--- src/rtl/dmem_arbiter_pkg.sv ---
// Shared encodings for the data-memory port arbiter: FSM states and the
// ResultSrc value that selects load data in the MEM stage.
package dmem_arbiter_pkg;

  typedef enum logic [1:0] {
    StIdle    = 2'd0,
    StCpuBusy = 2'd1,
    StDbgBusy = 2'd2
  } state_e;

  localparam logic [1:0] ResultMem = 2'b01;

  // Decode helper for the MEM-stage load qualifier (ResultSrcM == RESULT_MEM).
  function automatic logic is_mem_load(input logic [1:0] result_src);
    return result_src == ResultMem;
  endfunction

endpackage

--- src/rtl/dmem_arbiter_if.sv ---
// Bundle of CPU MEM-stage, debug requester and data-memory signals around the
// arbiter; the arbiter takes the slave view, requesters/memory the master view.
interface dmem_arbiter_if #(
  parameter int unsigned AW = 32,
  parameter int unsigned DW = 32
);

  logic          cpu_rd_i;
  logic          cpu_wr_i;
  logic [AW-1:0] cpu_addr_i;
  logic [DW-1:0] cpu_wdata_i;
  logic [DW-1:0] cpu_rdata_o;
  logic          cpu_stall_o;

  logic          dbg_req_i;
  logic          dbg_we_i;
  logic [AW-1:0] dbg_addr_i;
  logic [DW-1:0] dbg_wdata_i;
  logic          dbg_gnt_o;
  logic [DW-1:0] dbg_rdata_o;
  logic          dbg_done_o;

  logic          mem_req_o;
  logic          mem_we_o;
  logic [AW-1:0] mem_addr_o;
  logic [DW-1:0] mem_wdata_o;
  logic [DW-1:0] mem_rdata_i;
  logic          mem_ready_i;

  modport slave (
    input  cpu_rd_i, cpu_wr_i, cpu_addr_i, cpu_wdata_i,
    output cpu_rdata_o, cpu_stall_o,
    input  dbg_req_i, dbg_we_i, dbg_addr_i, dbg_wdata_i,
    output dbg_gnt_o, dbg_rdata_o, dbg_done_o,
    output mem_req_o, mem_we_o, mem_addr_o, mem_wdata_o,
    input  mem_rdata_i, mem_ready_i
  );

  modport master (
    output cpu_rd_i, cpu_wr_i, cpu_addr_i, cpu_wdata_i,
    input  cpu_rdata_o, cpu_stall_o,
    output dbg_req_i, dbg_we_i, dbg_addr_i, dbg_wdata_i,
    input  dbg_gnt_o, dbg_rdata_o, dbg_done_o,
    input  mem_req_o, mem_we_o, mem_addr_o, mem_wdata_o,
    output mem_rdata_i, mem_ready_i
  );

endinterface

--- src/rtl/dmem_starve_cnt.sv ---
// Saturating wait counter for the debug requester; limit_hit_o flags that the
// requester has waited long enough to take priority over the CPU.
module dmem_starve_cnt #(
  parameter int unsigned Limit = 8
) (
  input  logic clk,
  input  logic reset_n,
  input  logic inc_i,
  input  logic clr_i,
  output logic limit_hit_o
);

  logic [7:0] cnt_q, cnt_d;

  always_comb begin
    cnt_d = cnt_q;
    if (clr_i) begin
      cnt_d = '0;
    end else if (inc_i && (cnt_q != 8'(Limit))) begin
      cnt_d = cnt_q + 8'd1;
    end
  end

  always_ff @(posedge clk or negedge reset_n) begin
    if (!reset_n) begin
      cnt_q <= '0;
    end else begin
      cnt_q <= cnt_d;
    end
  end

  assign limit_hit_o = (cnt_q == 8'(Limit));

endmodule

--- src/rtl/dmem_arbiter.sv ---
// Shares the single data-memory port between the MEM stage and a debug/DMA
// requester, stalling the pipeline until a variable-latency access completes.
module dmem_arbiter
  import dmem_arbiter_pkg::*;
#(
  parameter int unsigned AW           = 32,
  parameter int unsigned DW           = 32,
  parameter int unsigned STARVE_LIMIT = 8
) (
  input logic          clk,
  input logic          reset_n,
  dmem_arbiter_if.slave bus
);

  state_e state_q, state_d;

  logic          cpu_acc, force_dbg, limit_hit;
  logic          cpu_take, dbg_take, dbg_finish;
  logic          mem_req_q, mem_we_q;
  logic [AW-1:0] mem_addr_q;
  logic [DW-1:0] mem_wdata_q;
  logic          dbg_gnt_q, dbg_done_q;
  logic [DW-1:0] dbg_rdata_q;

  assign cpu_acc   = bus.cpu_rd_i | bus.cpu_wr_i;
  assign force_dbg = bus.dbg_req_i & limit_hit;

  always_comb begin
    state_d  = state_q;
    cpu_take = 1'b0;
    dbg_take = 1'b0;
    unique case (state_q)
      StIdle: begin
        if (cpu_acc && !force_dbg) begin
          cpu_take = 1'b1;
          state_d  = StCpuBusy;
        end else if (bus.dbg_req_i) begin
          dbg_take = 1'b1;
          state_d  = StDbgBusy;
        end
      end
      StCpuBusy: if (bus.mem_ready_i) state_d = StIdle;
      StDbgBusy: if (bus.mem_ready_i) state_d = StIdle;
      default:   state_d = StIdle;
    endcase
  end

  assign dbg_finish = (state_q == StDbgBusy) && bus.mem_ready_i;

  dmem_starve_cnt #(
    .Limit(STARVE_LIMIT)
  ) u_starve_cnt (
    .clk        (clk),
    .reset_n    (reset_n),
    .inc_i      (bus.dbg_req_i & ~dbg_take),
    .clr_i      (dbg_take | ~bus.dbg_req_i),
    .limit_hit_o(limit_hit)
  );

  always_ff @(posedge clk or negedge reset_n) begin
    if (!reset_n) begin
      state_q <= StIdle;
    end else begin
      state_q <= state_d;
    end
  end

  // Address/data/we registers keep their last value while idle.
  always_ff @(posedge clk or negedge reset_n) begin
    if (!reset_n) begin
      mem_req_q   <= 1'b0;
      mem_we_q    <= 1'b0;
      mem_addr_q  <= '0;
      mem_wdata_q <= '0;
      dbg_gnt_q   <= 1'b0;
      dbg_done_q  <= 1'b0;
      dbg_rdata_q <= '0;
    end else begin
      dbg_gnt_q  <= dbg_take;
      dbg_done_q <= dbg_finish;
      if (cpu_take) begin
        mem_req_q   <= 1'b1;
        mem_we_q    <= bus.cpu_wr_i;
        mem_addr_q  <= bus.cpu_addr_i;
        mem_wdata_q <= bus.cpu_wdata_i;
      end else if (dbg_take) begin
        mem_req_q   <= 1'b1;
        mem_we_q    <= bus.dbg_we_i;
        mem_addr_q  <= bus.dbg_addr_i;
        mem_wdata_q <= bus.dbg_wdata_i;
      end else if ((state_q != StIdle) && bus.mem_ready_i) begin
        mem_req_q <= 1'b0;
      end
      if (dbg_finish) begin
        dbg_rdata_q <= bus.mem_rdata_i;
      end
    end
  end

  // Releasing on the ready cycle lets the pipeline advance on that same edge.
  assign bus.cpu_stall_o = cpu_acc & ~((state_q == StCpuBusy) & bus.mem_ready_i);
  assign bus.cpu_rdata_o = bus.mem_rdata_i;
  assign bus.mem_req_o   = mem_req_q;
  assign bus.mem_we_o    = mem_we_q;
  assign bus.mem_addr_o  = mem_addr_q;
  assign bus.mem_wdata_o = mem_wdata_q;
  assign bus.dbg_gnt_o   = dbg_gnt_q;
  assign bus.dbg_done_o  = dbg_done_q;
  assign bus.dbg_rdata_o = dbg_rdata_q;

endmodule

--- src/flat_wrapper.sv ---
// flat-port wrapper written by rule: the top's interface ports become plain ports
module dmem_arbiter_flat import dmem_arbiter_pkg::*;
#(
  parameter int unsigned AW           = 32,
  parameter int unsigned DW           = 32,
  parameter int unsigned STARVE_LIMIT = 8
)
  (clk, reset_n, bus_cpu_rd_i, bus_cpu_wr_i, bus_cpu_addr_i, bus_cpu_wdata_i, bus_cpu_rdata_o, bus_cpu_stall_o, bus_dbg_req_i, bus_dbg_we_i, bus_dbg_addr_i, bus_dbg_wdata_i, bus_dbg_gnt_o, bus_dbg_rdata_o, bus_dbg_done_o, bus_mem_req_o, bus_mem_we_o, bus_mem_addr_o, bus_mem_wdata_o, bus_mem_rdata_i, bus_mem_ready_i);
  dmem_arbiter_if #(.AW(AW), .DW(DW)) bus_i ();
  input logic clk;
  input logic reset_n;
  input wire logic [$bits(bus_i.cpu_rd_i)-1:0] bus_cpu_rd_i;
  input wire logic [$bits(bus_i.cpu_wr_i)-1:0] bus_cpu_wr_i;
  input wire logic [$bits(bus_i.cpu_addr_i)-1:0] bus_cpu_addr_i;
  input wire logic [$bits(bus_i.cpu_wdata_i)-1:0] bus_cpu_wdata_i;
  output wire logic [$bits(bus_i.cpu_rdata_o)-1:0] bus_cpu_rdata_o;
  output wire logic [$bits(bus_i.cpu_stall_o)-1:0] bus_cpu_stall_o;
  input wire logic [$bits(bus_i.dbg_req_i)-1:0] bus_dbg_req_i;
  input wire logic [$bits(bus_i.dbg_we_i)-1:0] bus_dbg_we_i;
  input wire logic [$bits(bus_i.dbg_addr_i)-1:0] bus_dbg_addr_i;
  input wire logic [$bits(bus_i.dbg_wdata_i)-1:0] bus_dbg_wdata_i;
  output wire logic [$bits(bus_i.dbg_gnt_o)-1:0] bus_dbg_gnt_o;
  output wire logic [$bits(bus_i.dbg_rdata_o)-1:0] bus_dbg_rdata_o;
  output wire logic [$bits(bus_i.dbg_done_o)-1:0] bus_dbg_done_o;
  output wire logic [$bits(bus_i.mem_req_o)-1:0] bus_mem_req_o;
  output wire logic [$bits(bus_i.mem_we_o)-1:0] bus_mem_we_o;
  output wire logic [$bits(bus_i.mem_addr_o)-1:0] bus_mem_addr_o;
  output wire logic [$bits(bus_i.mem_wdata_o)-1:0] bus_mem_wdata_o;
  input wire logic [$bits(bus_i.mem_rdata_i)-1:0] bus_mem_rdata_i;
  input wire logic [$bits(bus_i.mem_ready_i)-1:0] bus_mem_ready_i;
  assign bus_i.cpu_rd_i = bus_cpu_rd_i;
  assign bus_i.cpu_wr_i = bus_cpu_wr_i;
  assign bus_i.cpu_addr_i = bus_cpu_addr_i;
  assign bus_i.cpu_wdata_i = bus_cpu_wdata_i;
  assign bus_cpu_rdata_o = bus_i.cpu_rdata_o;
  assign bus_cpu_stall_o = bus_i.cpu_stall_o;
  assign bus_i.dbg_req_i = bus_dbg_req_i;
  assign bus_i.dbg_we_i = bus_dbg_we_i;
  assign bus_i.dbg_addr_i = bus_dbg_addr_i;
  assign bus_i.dbg_wdata_i = bus_dbg_wdata_i;
  assign bus_dbg_gnt_o = bus_i.dbg_gnt_o;
  assign bus_dbg_rdata_o = bus_i.dbg_rdata_o;
  assign bus_dbg_done_o = bus_i.dbg_done_o;
  assign bus_mem_req_o = bus_i.mem_req_o;
  assign bus_mem_we_o = bus_i.mem_we_o;
  assign bus_mem_addr_o = bus_i.mem_addr_o;
  assign bus_mem_wdata_o = bus_i.mem_wdata_o;
  assign bus_i.mem_rdata_i = bus_mem_rdata_i;
  assign bus_i.mem_ready_i = bus_mem_ready_i;
  dmem_arbiter #(.AW(AW), .DW(DW), .STARVE_LIMIT(STARVE_LIMIT)) u_core (.clk(clk), .reset_n(reset_n), .bus(bus_i));
endmodule
--- config.mk ---
export PLATFORM = ihp-sg13g2
export DESIGN_NAME = dmem_arbiter_flat
export DESIGN_NICKNAME = d
export VERILOG_FILES = /design/src/rtl/dmem_arbiter_pkg.sv /design/src/rtl/dmem_arbiter_if.sv /design/src/rtl/dmem_starve_cnt.sv /design/src/rtl/dmem_arbiter.sv /design/src/flat_wrapper.sv
export SDC_FILE = /design/constraint.sdc
export NUM_CORES = 1
export LEC_CHECK = 0
export ABC_AREA = 1
export BUFFER_PORTS_ARGS = -buffer_cell sg13g2_buf_2
export CAP_MARGIN = 20
export CORE_MARGIN = 20
export CORE_UTILIZATION = 50
export CTS_BUF_LIST = sg13g2_buf_2 sg13g2_buf_4 sg13g2_buf_8
export DETAILED_ROUTE_END_ITERATION = 10
export GPL_ROUTABILITY_DRIVEN = 0
export PLACE_DENSITY = 0.81
export SLEW_MARGIN = 20
export SYNTH_ARGS = -nofsm -noshare
export SYNTH_HDL_FRONTEND = slang
export SYNTH_HIERARCHICAL = 1
export SYNTH_SLANG_ARGS = --single-unit
--- constraint.sdc ---
create_clock -name clk -period 1.55 [get_ports clk]
set_input_delay 0.155 -clock clk [delete_from_list [all_inputs] [get_ports clk]]
set_output_delay 0.155 -clock clk [all_outputs]
set_load 0.01 [all_outputs]
--- ihp-sg13g2_excerpts/config.mk ---
# From ihp-sg13g2/config.mk (excerpt)
# A value set with ?= is a default, which the design's own settings replace.
export DONT_USE_CELLS += \
sg13g2_lgcp_1 \
sg13g2_sighold \
sg13g2_slgcp_1 \
sg13g2_dfrbp_2
export IO_PLACER_V ?= Metal2
export IO_PLACER_H ?= Metal3
export CORE_MARGIN ?= 17.5
export PLACE_DENSITY ?= 0.65
export MIN_ROUTING_LAYER    ?= Metal2
export MAX_ROUTING_LAYER    ?= Metal5
--- ihp-sg13g2_excerpts/tech.lef ---
# From ihp-sg13g2/lef/sg13g2_tech.lef (excerpt)
LAYER Metal2
  TYPE ROUTING ;
  DIRECTION VERTICAL ;
  PITCH 0.48 ;
  WIDTH 0.20 ;
END Metal2
LAYER Metal3
  TYPE ROUTING ;
  DIRECTION HORIZONTAL ;
  PITCH 0.42 ;
  WIDTH 0.20 ;
END Metal3
LAYER Metal4
  TYPE ROUTING ;
  DIRECTION VERTICAL ;
  PITCH 0.48 ;
  WIDTH 0.20 ;
END Metal4
LAYER Metal5
  TYPE ROUTING ;
  DIRECTION HORIZONTAL ;
  PITCH 0.42 ;
  WIDTH 0.20 ;
END Metal5
# From ihp-sg13g2/lef/sg13g2_stdcell.lef (excerpt)
SITE CoreSite
  CLASS CORE ;
  SIZE 0.48 BY 3.78 ;
END CoreSite
--- ihp-sg13g2_excerpts/setRC.tcl ---
# From ihp-sg13g2/setRC.tcl (excerpt)
# Resistance in kohm and capacitance in pF, per um of wire. Final timing uses extracted values instead.
set_layer_rc -layer Metal2 -resistance 2.53519E-03 -capacitance 1.69121E-04
set_layer_rc -layer Metal3 -resistance 1.54329E-03 -capacitance 1.82832E-04
set_layer_rc -layer Metal4 -resistance 6.31424E-04 -capacitance 1.66454E-04
set_layer_rc -layer Metal5 -resistance 6.84051E-04 -capacitance 8.57431E-05
set_wire_rc -signal -resistance 2.07259E-03 -capacitance 1.73072E-04
set_wire_rc -clock -resistance 2.48603E-03 -capacitance 1.44812E-04
--- ihp-sg13g2_excerpts/cells.lib ---
/* Excerpt of the cell library that the flow read, with its values unchanged. Cells: for some kinds
   of gate, the type with the most total area after synthesis of run 1. It also covers part of the
   worst setup path after layout of run 1. Some of that path's arcs have their delay table, with
   only the index points near the path's slews and loads. Other cells, attributes and tables are
   omitted. */
/* ihp-sg13g2/lib/sg13g2_stdcell_typ_1p20V_25C.lib */
library (sg13g2_stdcell_typ_1p20V_25C) {
  delay_model : table_lookup;
  capacitive_load_unit (1,pf);
  leakage_power_unit : "1pW";
  time_unit : "1ns";
  voltage_unit : "1V";
  nom_temperature : 25;
  nom_voltage : 1.2;
  operating_conditions (sg13g2_stdcell_typ_1p20V_25C) {
    process : 1;
    temperature : 25;
    voltage : 1.2;
  }
  lu_table_template (TIMING_DELAY_7x7ds1) {
    variable_1 : input_net_transition;
    variable_2 : total_output_net_capacitance;
  }
  cell (sg13g2_buf_1) {
    area : 7.2576;
    pin (X) {
      direction : "output";
      function : "A";
      timing () {
        related_pin : "A";
        timing_sense : positive_unate;
        timing_type : combinational;
        cell_fall (TIMING_DELAY_7x7ds1) {
          index_1 ("0.0966, 0.174");
          index_2 ("0.0234, 0.039, 0.0648");
          values ( \
            "0.142136, 0.177085, 0.234525", \
            "0.163464, 0.198522, 0.256115" \
          );
        }
      }
    }
    pin (A) {
      direction : "input";
      capacitance : 0.00226339;
    }
  }
  cell (sg13g2_dfrbpq_1) {
    area : 48.9888;
    cell_leakage_power : 510.516;
    pin (Q) {
      direction : "output";
      function : "IQ";
      timing () {
        related_pin : "CLK";
        timing_sense : non_unate;
        timing_type : rising_edge;
        cell_rise (TIMING_DELAY_7x7ds1) {
          index_1 ("0.0186, 0.0966");
          index_2 ("0.001, 0.0234");
          values ( \
            "0.156312, 0.221556", \
            "0.193883, 0.259702" \
          );
        }
      }
    }
    pin (CLK) {
      direction : "input";
      capacitance : 0.00276968;
    }
    pin (D) {
      direction : "input";
      capacitance : 0.00141962;
    }
    pin (RESET_B) {
      direction : "input";
      capacitance : 0.00508666;
    }
    ff (IQ,IQN) {
      clear : "RESET_B'";
      clocked_on : "CLK";
      next_state : "D";
    }
  }
  cell (sg13g2_inv_1) {
    area : 5.4432;
    cell_leakage_power : 63.0032;
    pin (Y) {
      direction : "output";
      function : "!(A)";
    }
    pin (A) {
      direction : "input";
      capacitance : 0.00286745;
    }
  }
  cell (sg13g2_inv_2) {
    area : 7.2576;
    pin (Y) {
      direction : "output";
      function : "!(A)";
      timing () {
        related_pin : "A";
        timing_sense : negative_unate;
        timing_type : combinational;
        cell_fall (TIMING_DELAY_7x7ds1) {
          index_1 ("0.0186, 0.0966");
          index_2 ("0.001, 0.0468");
          values ( \
            "0.0173028, 0.0716669", \
            "0.0342181, 0.117249" \
          );
        }
      }
    }
    pin (A) {
      direction : "input";
      capacitance : 0.00567488;
    }
  }
  cell (sg13g2_nand2_1) {
    area : 7.2576;
    cell_leakage_power : 81.2456;
    pin (Y) {
      direction : "output";
      function : "!(A*B)";
      timing () {
        related_pin : "A";
        timing_sense : negative_unate;
        timing_type : combinational;
        cell_rise (TIMING_DELAY_7x7ds1) {
          index_1 ("0.0966, 0.174, 0.3294");
          index_2 ("0.001, 0.0234, 0.039");
          values ( \
            "0.0437056, 0.129513, 0.174291", \
            "0.0541793, 0.163308, 0.213434", \
            "0.0673349, 0.215685, 0.278617" \
          );
        }
      }
      timing () {
        related_pin : "B";
        timing_sense : negative_unate;
        timing_type : combinational;
        cell_fall (TIMING_DELAY_7x7ds1) {
          index_1 ("0.0186, 0.0966");
          index_2 ("0.001, 0.0234, 0.039");
          values ( \
            "0.0350609, 0.128175, 0.191859", \
            "0.0596944, 0.16506, 0.229528" \
          );
        }
      }
    }
    pin (A) {
      direction : "input";
      capacitance : 0.00288593;
    }
    pin (B) {
      direction : "input";
      capacitance : 0.00297812;
    }
  }
  cell (sg13g2_nor2_1) {
    area : 7.2576;
    pin (Y) {
      direction : "output";
      function : "!(A+B)";
      timing () {
        related_pin : "B";
        timing_sense : negative_unate;
        timing_type : combinational;
        cell_rise (TIMING_DELAY_7x7ds1) {
          index_1 ("0.0186, 0.0966");
          index_2 ("0.001, 0.0234");
          values ( \
            "0.0354437, 0.167884", \
            "0.0583183, 0.203188" \
          );
        }
      }
    }
    pin (A) {
      direction : "input";
      capacitance : 0.00304068;
    }
    pin (B) {
      direction : "input";
      capacitance : 0.00291906;
    }
  }
  cell (sg13g2_nor2_2) {
    area : 10.8864;
    pin (Y) {
      direction : "output";
      function : "!(A+B)";
      timing () {
        related_pin : "B";
        timing_sense : negative_unate;
        timing_type : combinational;
        cell_rise (TIMING_DELAY_7x7ds1) {
          index_1 ("0.0186, 0.0966");
          index_2 ("0.001, 0.0234");
          values ( \
            "0.0310609, 0.0993172", \
            "0.0515849, 0.133242" \
          );
        }
      }
    }
    pin (A) {
      direction : "input";
      capacitance : 0.00580332;
    }
    pin (B) {
      direction : "input";
      capacitance : 0.00560432;
    }
  }
}
* Use of the excerpt's cells after synthesis of run 1
Instances and area:
- dfrbpq_1 | count 110, area 5388.8 µm²
- nand2_1 | count 212, area 1538.6 µm²
- inv_1 | count 141, area 767.5 µm²
- buf_1 | count 44, area 319.3 µm²
- nor2_1 | count 16, area 116.1 µm²
- nor2_2 | count 4, area 43.5 µm²
- inv_2 | count 3, area 21.8 µm²
- other types (16) | count 224, area 2547.4 µm²
- all cells | count 754, area 10743.1 µm²

* Slew, load and delay along the final worst setup path of run 1
Loads are pin plus wire capacitance. Wire resistance can move a delay away from a plain table lookup.
Start of the path: kind reg-to-reg, clock arrival at the launching flip-flop 0.2259 ns
Arc by arc:
- dfrbpq_1 | timing arc CLK->Q, edges rise->rise, input wire delay 0.0000 ns, input slew 0.0313 ns, fanout 3, load capacitance 0.0168 pF, arc delay 0.2082 ns, arrival at the output 0.4341 ns
- inv_2 | timing arc A->Y, edges rise->fall, input wire delay 0.0003 ns, input slew 0.0760 ns, fanout 2, load capacitance 0.0072 pF, arc delay 0.0399 ns, arrival at the output 0.4743 ns
- nor2_1 | timing arc B->Y, edges fall->rise, input wire delay 0.0000 ns, input slew 0.0262 ns, fanout 1, load capacitance 0.0043 pF, arc delay 0.0574 ns, arrival at the output 0.5318 ns
- nand2_1 | timing arc A->Y, edges rise->fall, input wire delay 0.0000 ns, input slew 0.0562 ns, fanout 1, load capacitance 0.0065 pF, arc delay 0.0665 ns, arrival at the output 0.5983 ns
- nor2_2 | timing arc B->Y, edges fall->rise, input wire delay 0.0001 ns, input slew 0.0533 ns, fanout 2, load capacitance 0.0108 pF, arc delay 0.0728 ns, arrival at the output 0.6711 ns
- nand2_1 | timing arc B->Y, edges rise->fall, input wire delay 0.0001 ns, input slew 0.0653 ns, fanout 5, load capacitance 0.0176 pF, arc delay 0.1241 ns, arrival at the output 0.7952 ns
- buf_1 | timing arc A->X, edges fall->fall, input wire delay 0.0002 ns, input slew 0.1116 ns, fanout 7, load capacitance 0.0354 pF, arc delay 0.1727 ns, arrival at the output 0.9681 ns
- buf_1 | timing arc A->X, edges fall->fall, input wire delay 0.0010 ns, input slew 0.1156 ns, fanout 8, load capacitance 0.0320 pF, arc delay 0.1663 ns, arrival at the output 1.1354 ns
- buf_1 | timing arc A->X, edges fall->fall, input wire delay 0.0008 ns, input slew 0.1053 ns, fanout 8, load capacitance 0.0312 pF, arc delay 0.1617 ns, arrival at the output 1.2979 ns
- nand4_1 | timing arc C->Y, edges fall->rise, input wire delay 0.0004 ns, input slew 0.1026 ns, fanout 1, load capacitance 0.0038 pF, arc delay 0.0758 ns, arrival at the output 1.3740 ns
- nand3_1 | timing arc B->Y, edges rise->fall, input wire delay 0.0000 ns, input slew 0.0525 ns, fanout 1, load capacitance 0.0084 pF, arc delay 0.1107 ns, arrival at the output 1.4848 ns
- nand2_1 | timing arc A->Y, edges fall->rise, input wire delay 0.0001 ns, input slew 0.1041 ns, fanout 1, load capacitance 0.0020 pF, arc delay 0.0486 ns, arrival at the output 1.5335 ns
At the end point: arrival time 1.5335 ns, required time 1.6611 ns, slack 0.1276 ns

==> results of run 1 <==
where the power goes:
| part | internal, mW | switching [mW] |
|---|---|---|
| Clock | 0.804 | 0.651 |
| Combinational | 1.71 | 2.12 |
| Sequential | 5.61 | 0.427 |
how the worst max path moves through the flow:
| stage | from | to | slack (ns) | depth (start not counted) |
|---|---|---|---|---|
| 2_1_floorplan | u_core/u_starve_cnt/cnt_q[6] | u_core/u_starve_cnt/cnt_q[6] | 0.29 | 12 |
| 3_3_place_gp | u_core/u_starve_cnt/cnt_q[6] | u_core/bus.mem_addr_o[31] | 0.19 | 10 |
| 3_5_place_dp | u_core/u_starve_cnt/cnt_q[3] | u_core/bus.mem_wdata_o[29] | 0.13 | 12 |
| 4_1_cts | u_core/u_starve_cnt/cnt_q[3] | u_core/bus.mem_wdata_o[29] | 0.11 | 12 |
| 5_1_grt | u_core/u_starve_cnt/cnt_q[6] | u_core/bus.mem_addr_o[19] | 0.00006 | 10 |
| 6_report | u_core/u_starve_cnt/cnt_q[3] | u_core/bus.mem_wdata_o[5] | 0.13 | 11 |
worst register-to-register path: stages, from the launching register on:
cell and delay (ns):
sg13g2_dfrbpq_1 0.21, sg13g2_inv_2 0.04, sg13g2_nor2_1 0.06, sg13g2_nand2_1 0.07, sg13g2_nor2_2 0.07, sg13g2_nand2_1 0.12, sg13g2_buf_1 0.17, sg13g2_buf_1 0.17
sg13g2_buf_1 0.16, sg13g2_nand4_1 0.08, sg13g2_nand3_1 0.11, sg13g2_nand2_1 0.05
what timing repair did:
item,in CTS,in global routing
endpoints found under the hold margin,0,0
resized for setup,0,3
setup endpoints to repair,0,3
state kept, by name (all words and copies together), names as in the netlist:
name and flops:
u_core/bus.dbg_rdata_o 32, u_core/bus.mem_addr_o 32, u_core/bus.mem_wdata_o 32, u_core/u_starve_cnt/cnt_q 8
u_core/state_q 2, u_core/bus.dbg_done_o 1, u_core/bus.dbg_gnt_o 1, u_core/bus.mem_req_o 1
u_core/bus.mem_we_o 1
cell usage in the layout (no fill, tap or decap):
| master | synthesis | layout |
|---|---|---|
| sg13g2_nor2_1 | 16 | 16 |
| sg13g2_nand4_1 | 66 | 66 |
| sg13g2_buf_1 | 44 | 71 |
| sg13g2_inv_4 | 0 | 1 |
| sg13g2_nor2b_2 | 2 | 2 |
| sg13g2_inv_2 | 3 | 2 |
| sg13g2_dfrbpq_1 | 110 | 110 |
| sg13g2_buf_2 | 24 | 314 |
| sg13g2_inv_1 | 141 | 143 |
| sg13g2_nand2_1 | 212 | 212 |
| sg13g2_xor2_1 | 1 | 1 |
| sg13g2_nor3_2 | 1 | 1 |
| sg13g2_a21oi_2 | 1 | 1 |
| sg13g2_nand2b_1 | 2 | 2 |
| sg13g2_mux2_1 | 32 | 32 |
| sg13g2_nor2_2 | 4 | 4 |
| sg13g2_buf_8 | 2 | 20 |
| sg13g2_nand2_2 | 1 | 1 |
| sg13g2_o21ai_1 | 2 | 2 |
| sg13g2_a21oi_1 | 4 | 4 |
| sg13g2_nor2b_1 | 2 | 2 |
| sg13g2_nor3_1 | 1 | 1 |
| sg13g2_nand3_1 | 74 | 74 |
routing by layer:
layer,vias up,share of wire [%],track usage (%)
Metal3,113,51,18.43
Metal2,2640,47,24.27
Metal1,3068,-,-
Metal4,6,1.9,0
Metal5,-,0.10,0
cell type report:
| class | count | share of cell area [%] |
|---|---|---|
| Clock buffer | 17 | 2.889 |
| Clock inverter | 2 | 0.07844 |
| Inverter | 144 | 5.713 |
| Multi-Input combinational cell | 421 | 27.74 |
| Sequential cell | 110 | 38.83 |
| Timing Repair Buffer | 388 | 24.75 |
logic make-up after synthesis:
family	synth area share, %
AND/OR/NAND/NOR	29.66
AO/OA/AOI/OAI	0.6418
XOR/XNOR	0.1351
buffers and inverters	14.00
flip-flops	50.16
multiplexers	5.404
==> results.json, run 1 <==
{
  "finalCoreUtilization_pct": 66.00,
  "wirelength_routed_mm": 27.68,
  "worst_ep_required_time_ns": 1.66,
  "grt_first_pass_wirelength_mm": 41.54,
  "clk-insertion-delay-late_ns": 0.23,
  "hold-path-cell-count": 3,
  "skew_final_ns": 0.003586,
  "synthesis.instances": 754,
  "synth_largest_area_cell": "sg13g2_dfrbpq_1",
  "timing.rr.start": "u_core/u_starve_cnt/cnt_q[3]",
  "whs_endpoint": "u_core/bus.dbg_gnt_o",
  "numCtsBuffers": 17,
  "die_w_um": 186.6,
  "floorplan.die_area_sq_mm": 0.03481,
  "floorplan.tapcells": 0,
  "ff2ff_path_depth": 11,
  "wl_per_cell_um": 25.58,
  "crit_buf_inv": 4,
  "ff_latch_area_sq_mm": 0.005389,
  "yosysMostFrequentCell": "sg13g2_nand2_1",
  "gr-total-overflow": 0,
  "slowest_cell_on_crit_path": "sg13g2_dfrbpq_1",
  "multiInputGateArea_sq_mm": 0.003850,
  "clock_path_buffers": 2,
  "layoutNonFillerInstCount": 1082,
  "initial_core_util_pct": 51.09,
  "dr_total_vias": 5827,
  "clock-root-buffer": "sg13g2_buf_8",
  "timing.setup.critical_path_class": "flop to flop",
  "postLayoutSetupSlackWorst_ns": 0.1276,
  "grt.total_usage_pct": 10.53,
  "ys_top_cells_by_area": "sg13g2_dfrbpq_1 50%, sg13g2_nand2_1 14%, sg13g2_inv_1 7.1%",
  "finalSetupViolCount": 0,
  "post-route-period-util_pct": 91.77,
  "place_worst_setup_slack_ns": 0.1292,
  "synth_area_sq_mm": 0.01074,
  "cpLargestDelayFamily": "simple AND/OR/NAND/NOR gates",
  "detail_route.wirelength.metal2_mm": 13.12,
  "violations": "fanout limit",
  "path_clk_slew_ns": 0.03,
  "layout-drive-gt1-share_pct": 31.98,
  "slowest_delay_ns": 0.21,
  "finish.net_count": 1249,
  "postCtsSetupRepairBufs": 0,
  "endpoint_kind": "flop",
  "metal3WireLength_mm": 14.01,
  "placed_area_sq_mm": 0.01346,
  "final.setup.tns_ns": 0,
  "min_path_type": "primary input to flop",
  "antenna_found_initial": 0,
  "tritoncts_clock_tree": "done",
  "critPathLaunchType": "flop",
  "post-dp-hpwl_mm": 23.68,
  "postSynthAreaPerCell_sq_um": 14.25,
  "grt_start_max_net_pins": 17,
  "pins_over_their_fanout_limit": 1,
  "regToRegSetupSlack_ns": 0.13,
  "setup_repair_after_global_routing_missed_its_margin": "false",
  "synth_commonest_cells": "212 x sg13g2_nand2_1, 141 x sg13g2_inv_1, 110 x sg13g2_dfrbpq_1",
  "final-hold-violation-count": 0,
  "tightest_slew_ns": 0.3484,
  "drc": 0,
  "p_total_mw": 11.32,
  "cp_cell_sequence": "inv_2 -> nor2_1 -> nand2_1 -> nor2_2 -> nand2_1 -> buf_1 -> buf_1 -> buf_1 -> nand4_1 -> nand3_1 -> nand2_1",
  "power_per_cell_area_mw_per_mm2": 816.0,
  "metal4_length_um": 513,
  "holdWs_ns": 0.1027,
  "vdd_ir_drop_max_uv": 14400,
  "drt_iter0_drc": 283,
  "hold_start": "bus_dbg_req_i",
  "filler_cell_count": 1075,
  "detail-route-antenna-nets": 0,
  "portion_of_the_post_synthesis_area_used_by_sequential_elements_pct": 50.16,
  "placementRows": 38,
  "postSynth.topFlopCell": "sg13g2_dfrbpq_1",
  "cts.hold.buffers_added": 0,
  "numClockSinks": 110,
  "floorplan.die.height_um": 186.6,
  "yosysUniqueCellTypes": 23,
  "finalInstanceArea_sq_mm": 0.01388,
  "drt-vias-per-instance": 5.385,
  "crit_path_max_fanout": 8,
  "insertedDiodeCount": 0,
  "p_leak_nw": 536.5,
  "final_period_minus_worst_setup_slack_ns": 1.422,
  "maxSlewHeadroom_pct": 86.11,
  "synth.top_cell.area_share_pct": 50.16,
  "reg2reg_to": "u_core/bus.mem_wdata_o[5]",
  "areaGrowthSynthToFinish_pct": 29.18,
  "first_global_vias": 6125,
  "ys_warn_count": 5,
  "fp.coreArea_sq_mm": 0.02103,
  "arrival_time_at_the_worst_endpoint_ns": 1.53,
  "clock_tree.htree_level_count": 4,
  "max_cap_violation_count": 0,
  "drt_pass1_iterations": 4,
  "pin_count": 300,
  "port_buffer_count": 299,
  "slew_violations": 0,
  "ys_ff_latch": 110,
  "result_of_the_run": "finished, violations left",
  "placed_cells": 1063,
  "syn_nets": 921,
  "max_freq_mhz": 703.0
}
Note: power is estimated with default switching activity, not from simulation.
==> run 2, diff against run 1 <==
--- a/config.mk
+++ b/config.mk
@@ -11,9 +11,10 @@
 export CORE_MARGIN = 20
 export CORE_UTILIZATION = 50
 export CTS_BUF_LIST = sg13g2_buf_2 sg13g2_buf_4 sg13g2_buf_8
+export CTS_CLUSTER_SIZE = 8
 export DETAILED_ROUTE_END_ITERATION = 10
 export GPL_ROUTABILITY_DRIVEN = 0
-export PLACE_DENSITY = 0.81
+export PLACE_DENSITY = 0.84
 export SLEW_MARGIN = 20
 export SYNTH_ARGS = -nofsm -noshare
 export SYNTH_HDL_FRONTEND = slang
==> results.json, run 2 (same netlist as run 1, synthesis figures left out) <==
{
  "result_of_the_run": "finished, violations left",
  "grt.total_usage_pct": 10.24,
  "areaGrowthSynthToFinish_pct": 29.03,
  "timing.setup.critical_path_class": "flop to flop",
  "final.setup.tns_ns": 0,
  "die_w_um": 186.6,
  "layout_common_cells": "307 x sg13g2_buf_2, 211 x sg13g2_nand2_1, 143 x sg13g2_inv_1, 110 x sg13g2_dfrbpq_1, 82 x sg13g2_buf_1",
  "wl_per_cell_um": 25.46,
  "grt-busiest-layer": "Metal2",
  "wirelength_routed_mm": 27.62,
  "metal3WireLength_mm": 13.38,
  "clock-root-buffer": "sg13g2_buf_8",
  "clock_path_buffers": 2,
  "final-hold-violation-count": 0,
  "layout-drive-gt1-share_pct": 31.24,
  "slew_violations": 0,
  "pin_count": 300,
  "p_leak_nw": 534.2,
  "path_clk_slew_ns": 0.03,
  "p_total_mw": 11.24,
  "post-dp-hpwl_mm": 23.49,
  "initial_core_util_pct": 51.09,
  "first_global_vias": 5845,
  "drc": 0,
  "min_path_type": "primary input to flop",
  "numClockSinks": 110,
  "placementRows": 38,
  "pins_over_their_fanout_limit": 1,
  "antenna_found_initial": 0,
  "arrival_time_at_the_worst_endpoint_ns": 1.52,
  "finalSetupViolCount": 0,
  "clock_tree.htree_level_count": 4,
  "dr_total_vias": 5726,
  "grt_first_pass_wirelength_mm": 40.08,
  "grt_util_metal2_pct": 24.21,
  "critPathLaunchType": "flop",
  "violations": "fanout limit",
  "endpoint_kind": "flop",
  "max_freq_mhz": 708.0,
  "use_metal3_pct": 17.36,
  "maxSlewHeadroom_pct": 90.97,
  "numCtsBuffers": 17,
  "crit_path_max_fanout": 8,
  "setup_repair_after_global_routing_missed_its_margin": "false",
  "drt-vias-per-instance": 5.277,
  "insertedDiodeCount": 0,
  "skew_final_ns": 0.008262,
  "floorplan.die.height_um": 186.6,
  "post-route-period-util_pct": 91.12,
  "layout.cells.most_common": "sg13g2_buf_2",
  "detail_route.wirelength.metal2_mm": 13.57,
  "tritoncts_clock_tree": "done",
  "port_buffer_count": 299,
  "tightest_slew_ns": 0.2263,
  "floorplan.tapcells": 0,
  "final_period_minus_worst_setup_slack_ns": 1.412,
  "drt_iter0_drc": 224,
  "vdd_ir_drop_max_uv": 15340,
  "clk-insertion-delay-late_ns": 0.23,
  "drt_pass1_iterations": 5,
  "fp.coreArea_sq_mm": 0.02103,
  "grtUsagemetal4_pct": 0.1304,
  "max_cap_violation_count": 0,
  "metal4_length_um": 664,
  "finish.net_count": 1252,
  "gr-total-overflow": 0,
  "worst_ep_required_time_ns": 1.66,
  "power_per_cell_area_mw_per_mm2": 810.9,
  "floorplan.die_area_sq_mm": 0.03481,
  "detail-route-antenna-nets": 0,
  "grt_start_max_net_pins": 17
}
run 2: changes by cell type in the layout (fill, tap and decap cells not counted), sizes merged:
cell / previous run / this run
buf: 405 / 408
run 2: what timing repair did:
action | 4_1_cts | 5_1_grt
gates resized for setup | 0 | 2
setup endpoints to repair | 0 | 54
hold buffers | 0 | 0
setup buffers | 0 | 0
run 2: path summary, 6_finish.rpt:
check | start | end | slack, ns | cells after the start
max | u_core/u_starve_cnt/cnt_q[0] | u_core/bus.mem_addr_o[8] | 0.14 | 10
min | bus_mem_rdata_i[18] | u_core/bus.dbg_rdata_o[18] | 0.13 | 2
max reg2reg | u_core/u_starve_cnt/cnt_q[0] | u_core/bus.mem_addr_o[8] | 0.14 | 10
min reg2reg | u_core/bus.mem_wdata_o[8] | u_core/bus.mem_wdata_o[8] | 0.29 | 2
max in group asynchronous | reset_n | u_core/bus.mem_addr_o[10] | 0.86 | 3
min in group asynchronous | reset_n | u_core/bus.mem_wdata_o[8] | 0.16 | 1
run 2: worst max-delay path, stage by stage, from the launching register on:
cell	delay, ns
sg13g2_dfrbpq_1	0.20
sg13g2_nor2_1	0.11
sg13g2_nand2_1	0.09
sg13g2_nor2_2	0.08
sg13g2_nand2_2	0.12
sg13g2_buf_1	0.17
sg13g2_buf_1	0.17
sg13g2_buf_1	0.15
sg13g2_nand4_1	0.07
sg13g2_nand3_1	0.09
sg13g2_nand2_1	0.04
run 2: through the flow:
| stage | setup slack [ns] | util (%) | area [sq um] | hold WS, ns | cells |
|---|---|---|---|---|---|
| 3_5_place_dp | 0.02749 | 63.93 | 13440 | 0.2829 | 1066 |
| 3_3_place_gp | 0.1945 | 63.90 | 13440 | 0.2767 | 1065 |
| 5_1_grt | 0.005581 | 65.92 | 13860 | 0.1100 | 1085 |
| 2_1_floorplan | 0.2890 | - | 10740 | 0.2504 | 754 |
| 6_report | 0.1376 | 65.92 | 13860 | 0.1263 | 1085 |
| 4_1_cts | 0.03758 | 65.89 | 13860 | 0.1109 | 1085 |
run 2: final cells by class:
type                    count  area (sq um)
clock buffers              17         401.0
repair buffers            391          3418
fillers                  1079          7167
clock inverters             2         10.89
inverters                 144         789.3
flip-flops and latches    110          5389
multi-input cells         421          3854
run 2: power by group:
group | switching, mW | internal (mW)
Combinational | 2.10 | 1.66
Sequential | 0.415 | 5.61
Clock | 0.653 | 0.804
Total | 3.17 | 8.07
run 2: routing by layer:
metal / up-vias / share of wire [%]
Metal5: - / 0
Metal2: 2522 / 49
Metal3: 127 / 48
Metal4: 0 / 2.4
Metal1: 3077 / -
==> run 3, diff against run 2 <==
--- a/config.mk
+++ b/config.mk
@@ -14,7 +14,7 @@
 export CTS_CLUSTER_SIZE = 8
 export DETAILED_ROUTE_END_ITERATION = 10
 export GPL_ROUTABILITY_DRIVEN = 0
-export PLACE_DENSITY = 0.84
+export PLACE_DENSITY = 0.85
 export SLEW_MARGIN = 20
 export SYNTH_ARGS = -nofsm -noshare
 export SYNTH_HDL_FRONTEND = slang
==> results.json, run 3 (same netlist as run 1, synthesis figures left out) <==
{
  "timing.rr.start": "u_core/u_starve_cnt/cnt_q[3]",
  "numCtsBuffers": 17,
  "vdd_ir_drop_max_uv": 9855,
  "slew_violations": 0,
  "setup_repair_after_global_routing_missed_its_margin": "false",
  "port_buffer_count": 299,
  "slowest_delay_ns": 0.20,
  "numClockSinks": 110,
  "tritoncts_clock_tree": "done",
  "wirelength_routed_mm": 28.13,
  "crit_start": "u_core/u_starve_cnt/cnt_q[3]",
  "first_global_vias": 5919,
  "clk-insertion-delay-late_ns": 0.23,
  "clockPowerShare_pct": 12.9,
  "drt_pass1_iterations": 4,
  "insertedDiodeCount": 0,
  "grt_start_max_net_pins": 17,
  "cp_cell_sequence": "inv_2 -> nor2_1 -> nand2_1 -> nor2_2 -> nand2_2 -> nand2_1 -> a21oi_2 -> inv_2 -> buf_8 -> buf_1 -> nand2_1 -> nand2_1",
  "slowest_cell_on_crit_path": "sg13g2_dfrbpq_1",
  "post-route-period-util_pct": 89.92,
  "clock_path_buffers": 2,
  "postLayoutSetupSlackWorst_ns": 0.1563,
  "floorplan.die_area_sq_mm": 0.03481,
  "max_freq_mhz": 717.5,
  "drt-vias-per-instance": 5.349,
  "antenna_found_initial": 0,
  "cts.hold.buffers_added": 0,
  "min_path_type": "primary input to flop",
  "p_total_mw": 11.31,
  "final-hold-violation-count": 0,
  "grt.total_usage_pct": 10.39,
  "skew_final_ns": 0.004582,
  "violations": "fanout limit",
  "timing.setup.critical_path_class": "flop to flop",
  "switching_share_of_power_pct": 28.23,
  "layout-drive-gt1-share_pct": 31.70,
  "die_w_um": 186.6,
  "worst_path_most_repeated_cell": "sg13g2_nand2_1",
  "crit_path_max_fanout": 8,
  "filler_cell_count": 1034,
  "gr-total-overflow": 0,
  "arrival_time_at_the_worst_endpoint_ns": 1.50,
  "finish.net_count": 1249,
  "pin_count": 300,
  "critPathLaunchType": "flop",
  "maxSlewHeadroom_pct": 84.69,
  "endpoint_kind": "flop",
  "clock_tree.htree_level_count": 4,
  "place_worst_setup_slack_ns": 0.1582,
  "wl_per_cell_um": 25.99,
  "drt_iter0_drc": 212,
  "pins_over_their_fanout_limit": 1,
  "p_seq_share_pct": 53.5,
  "drc": 0,
  "layout_common_cells": "309 x sg13g2_buf_2, 211 x sg13g2_nand2_1, 143 x sg13g2_inv_1, 110 x sg13g2_dfrbpq_1, 75 x sg13g2_buf_1",
  "initial_core_util_pct": 51.09,
  "final_period_minus_worst_setup_slack_ns": 1.394,
  "floorplan.die.height_um": 186.6,
  "fp.coreArea_sq_mm": 0.02103,
  "max_cap_violation_count": 0,
  "placed_cells": 1063,
  "netSwitchingPower_mw": 3.192,
  "worst_ep_required_time_ns": 1.66,
  "areaGrowthSynthToFinish_pct": 29.25,
  "dr_total_vias": 5788,
  "result_of_the_run": "finished, violations left",
  "power_per_cell_area_mw_per_mm2": 814.5,
  "power.combinational.fraction_pct": 33.6,
  "cpLargestDelayFamily": "simple AND/OR/NAND/NOR gates",
  "placementRows": 38,
  "layout.cells.most_common": "sg13g2_buf_2",
  "post-dp-hpwl_mm": 23.80,
  "crit_buf_inv": 4,
  "detail-route-antenna-nets": 0,
  "finalSetupViolCount": 0,
  "tightest_slew_ns": 0.3839,
  "final.setup.tns_ns": 0,
  "p_leak_nw": 541.4,
  "total_internal_power_mw": 8.117,
  "layoutNonFillerInstCount": 1082,
  "floorplan.tapcells": 0,
  "path_clk_slew_ns": 0.03,
  "grt_first_pass_wirelength_mm": 40.66,
  "hold_start": "bus_dbg_req_i",
  "clock-root-buffer": "sg13g2_buf_8"
}
==> run 3: tightest hold or removal path: stages <==
cell,delay (ns)
sg13g2_buf_2,0.08
sg13g2_nand2_1,0.05
sg13g2_inv_1,0.03
==> run 3: worst paths after layout <==
kind                                        endpoint  slack, ns  depth (start not counted)
setup reg to reg            u_core/bus.mem_addr_o[9]       0.16                         12
hold / removal                  u_core/bus.dbg_gnt_o       0.11                          3
min in group asynchronous  u_core/bus.mem_wdata_o[4]       0.17                          1
setup / recovery            u_core/bus.mem_addr_o[9]       0.16                         12
hold reg to reg            u_core/bus.mem_addr_o[29]       0.29                          2
max in group asynchronous   u_core/bus.mem_addr_o[6]       0.85                          3
==> run 3: layer usage <==
layer	routed length, um	GRT usage [%]	part of all wire, %
Metal2	13690	23.95	49
Metal5	9	0	0.032
Metal4	514	0.06520	1.8
Metal3	13910	18.13	49
==> run 3: power groups by stage <==
stage / Sequential (mW) / Clock, mW / Combinational, mW
2_1_floorplan: 6.24 / 0 / 1.82
3_5_place_dp: 6.07 / 0 / 3.81
6_report: 6.05 / 1.45 / 3.80
3_3_place_gp: 6.04 / 0 / 3.73
5_1_grt: 6.14 / 1.58 / 4.17
4_1_cts: 6.05 / 1.49 / 3.83
==> run 3: cell type report <==
cell class,count,area [sq um],area share [%]
clock buffer,17,401.0,2.888
inverter,144,789.3,5.684
multi-input combinational,421,3854,27.75
sequential,110,5389,38.81
timing repair buffer,388,3442,24.79
clock inverter,2,10.89,0.07840
==> run 3: per-stage QoR <==
| stage | instance area, sq um | utilization, % | hold slack (ns) |
|---|---|---|---|
| after global placement | 13470 | 64.06 | 0.2771 |
| final | 13890 | 66.03 | 0.1149 |
| after CTS | 13880 | 66.01 | 0.1027 |
| after detailed placement | 13470 | 64.06 | 0.2827 |
| after global routing | 13890 | 66.03 | 0.1027 |
| after floorplan | 10740 | - | 0.2504 |
==> run 3: what timing repair did <==
| item | 4_1_cts | 5_1_grt |
|---|---|---|
| setup buffers | 0 | 0 |
| endpoints found under the hold margin | 0 | 0 |
| setup endpoints to repair | 0 | 5 |
| resized for setup | 0 | 1 |
